## config.mk

```make
export PLATFORM = ihp-sg13g2
export DESIGN_NAME = unidade_controle
export DESIGN_NICKNAME = d
export VERILOG_FILES = /design/src/rtl/unidade_controle_pkg.sv /design/src/rtl/unidade_controle_decod.sv /design/src/rtl/unidade_controle.sv
export SDC_FILE = /design/constraint.sdc
export NUM_CORES = 1
export LEC_CHECK = 0
export BUFFER_PORTS_ARGS = -buffer_cell sg13g2_buf_2
export CAP_MARGIN = 20
export CORE_UTILIZATION = 50
export DETAILED_ROUTE_END_ITERATION = 8
export GPL_TIMING_DRIVEN = 0
export PLACE_DENSITY = 0.79
export SYNTH_ARGS = -nofsm -noshare
export SYNTH_HDL_FRONTEND = slang
export SYNTH_SLANG_ARGS = --single-unit
```

## constraint.sdc

```tcl
create_clock -name clk -period 1.15 [get_ports clk]
set_input_delay 0.0575 -clock clk [delete_from_list [all_inputs] [get_ports clk]]
set_output_delay 0.0575 -clock clk [all_outputs]
set_load 0.05 [all_outputs]
```

## src/rtl/unidade_controle_pkg.sv

```systemverilog
`default_nettype none
// ============================================================================
//  Module   : unidade_controle_pkg
//  Purpose  : Shared types and constants for the control unit: FSM state
//             encoding, instruction class, field positions and special ops.
//  Revision : 1.0 - initial release
// ============================================================================
package unidade_controle_pkg;

    // Controller FSM states
    typedef enum logic [1:0] {
        IDLE      = 2'd0,
        DECODE    = 2'd1,
        EXECUTE   = 2'd2,
        WRITEBACK = 2'd3
    } estado_t;

    // Instruction class derived from the op field
    typedef enum logic [1:0] {
        CLS_ALU = 2'd0,
        CLS_NOP = 2'd1,
        CLS_CLR = 2'd2
    } classe_t;

    // Instruction field positions (low bit of each field)
    localparam int c_OP_W  = 5;
    localparam int c_OP_LO = 11;
    localparam int c_RC_LO = 9;
    localparam int c_RA_LO = 7;
    localparam int c_RB_LO = 5;

    // Special opcodes
    localparam logic [4:0] OP_NOP    = 5'b11110;
    localparam logic [4:0] OP_CLR    = 5'b11111;
    localparam logic [4:0] c_OP_ZERO = 5'b00000;

endpackage : unidade_controle_pkg
`default_nettype wire

```

## src/rtl/unidade_controle_decod.sv

```systemverilog
`default_nettype none
// ============================================================================
//  Module   : unidade_controle_decod
//  Purpose  : Combinational instruction decoder. Splits a word into register
//             selects, ALU op and instruction class; NOP/CLR drive op = 0.
//  Revision : 1.0 - initial release
// ============================================================================
module unidade_controle_decod
    import unidade_controle_pkg::*;
#(
    parameter int bits_palavra  = 16,
    parameter int end_registros = 2
) (
    input  logic [bits_palavra-1:0]  word,
    output logic [end_registros-1:0] sel_sa,
    output logic [end_registros-1:0] sel_sb,
    output logic [end_registros-1:0] sel_sc,
    output logic [c_OP_W-1:0]        op,
    output classe_t                  classe
);

    logic [c_OP_W-1:0] w_op_raw;
    logic              w_unused;

    assign w_op_raw = word[c_OP_LO +: c_OP_W];
    // Low bits of the word carry no information for this controller
    assign w_unused = ^word[c_RB_LO-1:0];

    // Field extraction and special-op classification
    always_comb begin
        sel_sa = word[c_RA_LO +: end_registros];
        sel_sb = word[c_RB_LO +: end_registros];
        sel_sc = word[c_RC_LO +: end_registros];
        op     = w_op_raw;
        classe = CLS_ALU;
        if (w_op_raw == OP_NOP) begin
            op     = c_OP_ZERO;
            classe = CLS_NOP;
        end else if (w_op_raw == OP_CLR) begin
            op     = c_OP_ZERO;
            classe = CLS_CLR;
        end
    end

endmodule : unidade_controle_decod
`default_nettype wire

```

## src/rtl/unidade_controle.sv

```systemverilog
`default_nettype none
// ============================================================================
//  Module   : unidade_controle
//  Purpose  : Four-state instruction controller (IDLE/DECODE/EXECUTE/
//             WRITEBACK) driving a register bank and ALU with registered
//             selects, write enable, clear pulses and a retired-instr count.
//  Revision : 1.0 - initial release
// ============================================================================
module unidade_controle
    import unidade_controle_pkg::*;
#(
    parameter int bits_palavra  = 16,
    parameter int end_registros = 2
) (
    input  logic                     clk,
    input  logic                     reset,
    input  logic                     instr_valid,
    input  logic [bits_palavra-1:0]  instr,
    output logic                     instr_ready,
    output logic                     Hab_Escrita,
    output logic [end_registros-1:0] Sel_SA,
    output logic [end_registros-1:0] Sel_SB,
    output logic [end_registros-1:0] Sel_SC,
    output logic [4:0]               controleOperacao,
    output logic                     reset_Ban_Registros,
    output logic                     reset_Flags,
    output logic                     busy,
    output logic [7:0]               instr_count
);

    estado_t                  r_state;
    logic [bits_palavra-1:0]  r_ir;
    logic                     r_ready;
    logic                     r_busy;
    logic                     r_hab;
    logic                     r_clr;
    logic [end_registros-1:0] r_sa;
    logic [end_registros-1:0] r_sb;
    logic [end_registros-1:0] r_sc;
    logic [4:0]               r_op;
    classe_t                  r_cls;
    logic [7:0]               r_count;

    logic                     w_accept;
    logic [bits_palavra-1:0]  w_word;
    logic [end_registros-1:0] w_sa;
    logic [end_registros-1:0] w_sb;
    logic [end_registros-1:0] w_sc;
    logic [4:0]               w_op;
    classe_t                  w_cls;

    // Decode the word being captured so selects are already valid in DECODE
    assign w_accept = r_ready & instr_valid;
    assign w_word   = w_accept ? instr : r_ir;

    unidade_controle_decod #(
        .bits_palavra  (bits_palavra),
        .end_registros (end_registros)
    ) u_decod (
        .word   (w_word),
        .sel_sa (w_sa),
        .sel_sb (w_sb),
        .sel_sc (w_sc),
        .op     (w_op),
        .classe (w_cls)
    );

    // Controller FSM with all outputs registered
    always_ff @(posedge clk) begin
        if (!reset) begin
            r_state <= IDLE;
            r_ir    <= '0;
            r_ready <= 1'b0;
            r_busy  <= 1'b0;
            r_hab   <= 1'b0;
            r_clr   <= 1'b1;
            r_sa    <= '0;
            r_sb    <= '0;
            r_sc    <= '0;
            r_op    <= '0;
            r_cls   <= CLS_ALU;
            r_count <= 8'd0;
        end else begin
            r_hab <= 1'b0;
            r_clr <= 1'b0;
            case (r_state)
                IDLE: begin
                    if (w_accept) begin
                        r_ir    <= instr;
                        r_sa    <= w_sa;
                        r_sb    <= w_sb;
                        r_sc    <= w_sc;
                        r_op    <= w_op;
                        r_cls   <= w_cls;
                        r_ready <= 1'b0;
                        r_busy  <= 1'b1;
                        r_state <= DECODE;
                    end else begin
                        r_ready <= 1'b1;
                        r_busy  <= 1'b0;
                    end
                end
                DECODE: begin
                    // Clear pulse lands in the EXECUTE cycle only
                    r_clr   <= (r_cls == CLS_CLR);
                    r_state <= EXECUTE;
                end
                EXECUTE: begin
                    // Write enable lands in the WRITEBACK cycle only
                    r_hab   <= (r_cls == CLS_ALU);
                    r_state <= WRITEBACK;
                end
                WRITEBACK: begin
                    r_count <= r_count + 8'd1;
                    r_ready <= 1'b1;
                    r_busy  <= 1'b0;
                    r_state <= IDLE;
                end
            endcase
        end
    end

    assign instr_ready         = r_ready;
    assign busy                = r_busy;
    assign Hab_Escrita         = r_hab;
    assign reset_Ban_Registros = r_clr;
    assign reset_Flags         = r_clr;
    assign Sel_SA              = r_sa;
    assign Sel_SB              = r_sb;
    assign Sel_SC              = r_sc;
    assign controleOperacao    = r_op;
    assign instr_count         = r_count;

endmodule : unidade_controle
`default_nettype wire

```

==> results.cfg, run 1 <==
[outcome]
outcome = finished clean

[finish]
antenna_cells = 0
fillers = 248
multi_input_area_um2 = 985
final_area_um2 = 3470
regArea_um2 = 1520
drive_above_1_share = 0.260
nets = 251
fin_cells = 231
syn_to_final_growth_pct = 30.0

[power]
irDropWorstVdd_mv = 5.57
p_leak_nw = 109
power.density_nw_per_um2 = 692
power.total_mw = 2.40

[timing]
worst_pin_slew_ns = 0.321
drv_fanout = 0
fin_crit_ns = 1.10
fin_skew_ns = 0.00432
setup-violations-final = 0
worst_slack_ns = 0.0494
rsz0062_at_grt = yes
slew-limit-headroom = 0.872
hold_viol_final = 0
maxSlewViolCount = 0
finalCritPeriodShare = 0.957
fmax_ghz = 0.909

[floorplanning]
io_pins = 43
rows = 18
nWellTaps = 0
initial_utilization = 0.542
fp.coreArea_um2 = 4930
die_y_um = 108
die_w_um = 108
die_area_um2 = 11700

[critical_path]
critPathRequiredTime_ns = 1.25
max_stage_delay_ns = 0.21
worstPathCellList = nand3b_1 > nor2_2 > buf_4 > buf_4 > mux2_1 > and2_1
crit_path_max_fanout = 8
worstSetupPathType = flip-flop to flip-flop
critical_path.most_common_cell = buf_4
ff2ff_setup_slack_ns = 0.05
crit_buf_inv = 2
cp-endpoint = r_ir[15]
arrival_ns = 1.20
worstReg2RegEnd = r_ir[15]
path_depth = 6
critPathSlowestCell = dfrbpq_2
setup.worst_path.end_class = flip-flop
crit_family = simple AND/OR/NAND/NOR gates
cp-startpoint = r_state[1]
worstReg2RegStart = r_state[1]
start_kind = flip-flop
reg2regPathDepth = 6

[route]
ant_nets = 0
drc = 0
num_vias = 1209
drt_wl_total_um = 4880
drt-initial-drc-count = 147
dr.pass1.iters = 4
routedWlPerCell_um = 21.1
routed_via_density = 5.23

[logic_synthesis]
synth_cell_types = 24
synth_area_leaders = dfrbpq_1, o21ai_1, nand4_1, mux2_1, xor2_1
synth_top_area_cell = dfrbpq_1
yosysSeqAreaShare = 0.569
synth.avg_cell_area_um2 = 18.4
ys_top_cells_by_count = dfrbpq_1, o21ai_1, nand2_1
synth_ff_type = dfrbpq_1
synth_most_common_cell = dfrbpq_1
synth_cells = 145
ys_seq_elements = 31
synth_warnings = 1
netlist.area_leader.share = 0.569
syn_area_um2 = 2670

[placement]
placed_cells = 216
place_ws_ns = -0.0522
dp_hpwl_um = 3830
dpl_cell_area_um2 = 3250
io_buffers = 37
gp_congestion = 0.514

[clocking]
path_clk_slew_ns = 0.04
cts_num_sinks = 31
root_buffer = buf_4
cts_tree = done
clkLatencyLatePin_ns = 0.21
numCtsBuffers = 9
cts_buffer_depth = 2
h-tree-depth = 3

[global_route]
grt_max_degree = 9
grt_usage = 0.0609
grt_overflow_total = 0
grt_pass1_wl_um = 7800
antenna_found_initial = 0
grt_pass1_vias = 1232

[hold_path]
hp-class = input port to flip-flop
hold_start = instr[8]

[run]
cap_violations = 0
-- timing repair --
| action | 4_1_cts | 5_1_grt |
|---|---|---|
| endpoints found under the hold margin | 0 | 2 |
| setup endpoints to repair | 9 | 15 |
| pin swaps | 2 | 3 |
| setup buffers | 2 | 1 |
| hold buffers | 0 | 2 |
| resized for setup | 3 | 5 |
-- layout by cell type, fill, tap and decap left out, types with 3 or more instances in the layout --
| cell | instances |
|---|---|
| buf_1 | 6 |
| dfrbpq_1 | 29 |
| and2_1 | 9 |
| nor2_1 | 9 |
| xor2_1 | 6 |
| nand3b_1 | 3 |
| buf_4 | 13 |
| inv_1 | 10 |
| a21oi_1 | 9 |
| a21o_1 | 6 |
| nand4_1 | 9 |
| buf_2 | 41 |
| nand2_1 | 11 |
| tiehi | 31 |
| o21ai_1 | 14 |
| xnor2_1 | 3 |
| mux2_1 | 5 |
| nand3_1 | 4 |
-- cell families after synthesis --
family	after synthesis	synth area share
and+or+nand+nor	52	0.178
AOI/OAI and AO/OA	29	0.107
buffers and inverters	18	0.0611
other	1	0.00272
muxes	5	0.0340
DFF	31	0.569
xor gates and xnor gates	9	0.0489
-- layer usage --
metal / routed length [um] / GRT usage / up-vias
Metal4: 103 / 0 / 0
Metal2: 2770 / 0.167 / 534
Metal5: 0 / 0 / -
Metal1: - / - / 658
Metal3: 2010 / 0.0877 / 17
-- worst min-delay path, stage by stage --
cell and delay [ns]:
buf_2 0.06, nand2_1 0.04, a21oi_1 0.05
-- per-stage QoR --
stage	utilization	hold WS [ns]	setup TNS [ns]
floorplan	-	0.158	0
global placement	0.654	0.232	0
detailed placement	0.660	0.232	-0.243
CTS	0.692	0.00726	0
global route	0.704	0.0196	-0.0642
finish	0.704	0.0274	0
-- where the power goes --
| part | switching, mW | total (mW) | internal (mW) |
|---|---|---|---|
| sequential | 0.0263 | 1.56 | 1.54 |
| combinational | 0.188 | 0.308 | 0.120 |
| clock | 0.242 | 0.530 | 0.288 |
-- how the worst min path moves through the flow --
stage	end	slack, ns	cells after the start
6_report	Sel_SA[1]	0.03	3
5_1_grt	controleOperacao[0]	0.02	3
4_1_cts	Sel_SC[1]	0.007	3
3_5_place_dp	Sel_SC[1]	0.23	3
3_3_place_gp	Sel_SA[1]	0.23	3
2_1_floorplan	r_cls[1]	0.16	2
-- flip-flops by register name (all words and copies together), names as in the netlist --
signal,cells
controleOperacao,5
instr_count,8
Sel_SA,2
reset_Ban_Registros,1
instr_ready,1
r_ir,4
r_state,2
Sel_SB,2
r_cls,2
busy,1
Hab_Escrita,1
Sel_SC,2
-- final cells by class --
type	count	area share
buffer	9	0.0329
clock buffer	9	0.0376
clock inverter	1	0.00157
inverter	9	0.0141
multi-input combinational	95	0.284
sequential	31	0.439
tie	31	0.0648
timing repair buffer	46	0.127
Note: power is estimated with default switching activity, not from simulation.
==> inputs of run 2 (changes only) <==
- CORE_UTILIZATION: 50 -> 51
- PLACE_DENSITY: 0.79 -> 0.8
==> results.cfg, run 2 (synthesized netlist as in run 1, its figures left out) <==
[timing]
worst_slack_ns = 0.0693
fmax_ghz = 0.925
fin_skew_ns = 0.00608
tns_ns = 0
fin_crit_ns = 1.08
drv_fanout = 0
slew-limit-headroom = 0.916
worst_pin_slew_ns = 0.211
maxSlewViolCount = 0
hold_viol_final = 0
finalCritPeriodShare = 0.940
setup-violations-final = 0

[route]
dr.pass1.iters = 4
routed_via_density = 5.39
drc = 0
top_layer = Metal4
route.metal3.wl_um = 2060
drt_wl_total_um = 5240
wl_metal2_um = 2900
ant_nets = 0
routedWlPerCell_um = 22.4
wl_metal4_um = 273
drt-initial-drc-count = 120
num_vias = 1262

[power]
p_leak_nw = 106
irDropWorstVdd_mv = 4.65
power.density_nw_per_um2 = 686

[placement]
gp_congestion = 0.510
place_ws_ns = -0.0637
dpl_cell_area_um2 = 3250
dp_hpwl_um = 4040
io_buffers = 37
placed_cells = 216

[floorplanning]
rows = 18
die_area_um2 = 11500
io_pins = 43
die_w_um = 107
nWellTaps = 0
fp.coreArea_um2 = 4900
initial_utilization = 0.545
die_y_um = 107

[outcome]
outcome = finished clean

[global_route]
grt_pass1_wl_um = 8310
grt_usage = 0.0699
grt_max_degree = 9
grt_overflow_total = 0
grt_pass1_vias = 1280
antenna_found_initial = 0

[clocking]
h-tree-depth = 3
root_buffer = buf_4
cts_buffer_depth = 2
clkLatencyLatePin_ns = 0.22
path_clk_slew_ns = 0.04
cts_num_sinks = 31
numCtsBuffers = 9
cts_tree = done

[finish]
fin_cells = 234
syn_to_final_growth_pct = 31.5
mostFrequentLayoutCells = buf_2, tiehi, dfrbpq_1
nets = 254
fillers = 237
multi_input_area_um2 = 985
utilization = 0.717
regArea_um2 = 1520
largest_reg_flops = 8
drive_above_1_share = 0.261
final_common_cell = buf_2
final_area_um2 = 3510
antenna_cells = 0

[critical_path]
start_kind = flip-flop
critical_path.most_common_cell = buf_8
max_stage_delay_ns = 0.19
worstSetupPathType = flip-flop to flip-flop
worstPathCellList = buf_8 > buf_4 > and4_1 > buf_8 > nand4_1 > xnor2_1 > and2_1
crit_path_max_fanout = 8
setup.worst_path.end_class = flip-flop
crit_family = simple AND/OR/NAND/NOR gates
critPathSlowestCell = dfrbpq_1
critPathRequiredTime_ns = 1.25
arrival_ns = 1.19
crit_buf_inv = 3

[run]
cap_violations = 0

[hold_path]
hp-class = input port to flip-flop
==> run 2: changes by cell type in the layout (fill, tap and decap cells not counted) <==
cell / previous run / this run
buf_1: 6 / 7
buf_2: 41 / 42
buf_4: 13 / 12
buf_8: 2 / 3
dlygate4sd3_1: 2 / 3
==> run 2: layout make-up <==
type,count,area share
flip-flops and latches,31,0.433
multi-input cells,95,0.280
repair buffers,49,0.133
tie cells,31,0.0640
clock buffers,9,0.0372
plain buffers,9,0.0367
inverters,9,0.0139
clock inverters,1,0.00155
==> run 2: worst reg2reg max path: stages (launching register included) <==
cell and delay (ns):
dfrbpq_1 0.19, buf_8 0.07, buf_4 0.10, and4_1 0.16
buf_8 0.09, nand4_1 0.13, xnor2_1 0.12, and2_1 0.10
==> run 2: report_power, final <==
| part | total (mW) | internal [mW] | switching [mW] |
|---|---|---|---|
| registers | 1.56 | 1.54 | 0.0281 |
| logic | 0.309 | 0.123 | 0.186 |
| clock network | 0.536 | 0.288 | 0.248 |
| total | 2.41 | 1.95 | 0.462 |
==> run 2: path summary, 6_finish.rpt <==
check                   from  cells past startpoint              to  slack [ns]
setup / recovery  r_state[0]                      7  instr_count[5]        0.07
hold / removal     instr[10]                      3       Sel_SC[1]        0.02
setup reg to reg  r_state[0]                      7  instr_count[5]        0.07
hold reg to reg     r_cls[1]                      1     Hab_Escrita        0.29
==> run 2: metrics by stage <==
step / hold WS, ns / power, mW
floorplan: 0.158 / 1.77
global placement: 0.229 / 1.85
detailed placement: 0.234 / 1.87
CTS: 0.00170 / 2.41
global route: 0.00515 / 2.51
finish: 0.0243 / 2.41
==> run 2: routing by layer <==
| layer | vias up | track usage |
|---|---|---|
| Metal1 | 666 | - |
| Metal2 | 555 | 0.187 |
| Metal3 | 41 | 0.101 |
| Metal4 | 0 | 0.00298 |
| Metal5 | - | 0 |
==> run 2: repair_timing <==
| item | 4_1_cts | 5_1_grt |
|---|---|---|
| pin swaps | 3 | 6 |
| hold buffers | 0 | 3 |
| setup buffers | 1 | 4 |
| hold endpoints to repair | 0 | 3 |
| endpoints found under the setup margin | 9 | 14 |
| resized for setup | 2 | 6 |
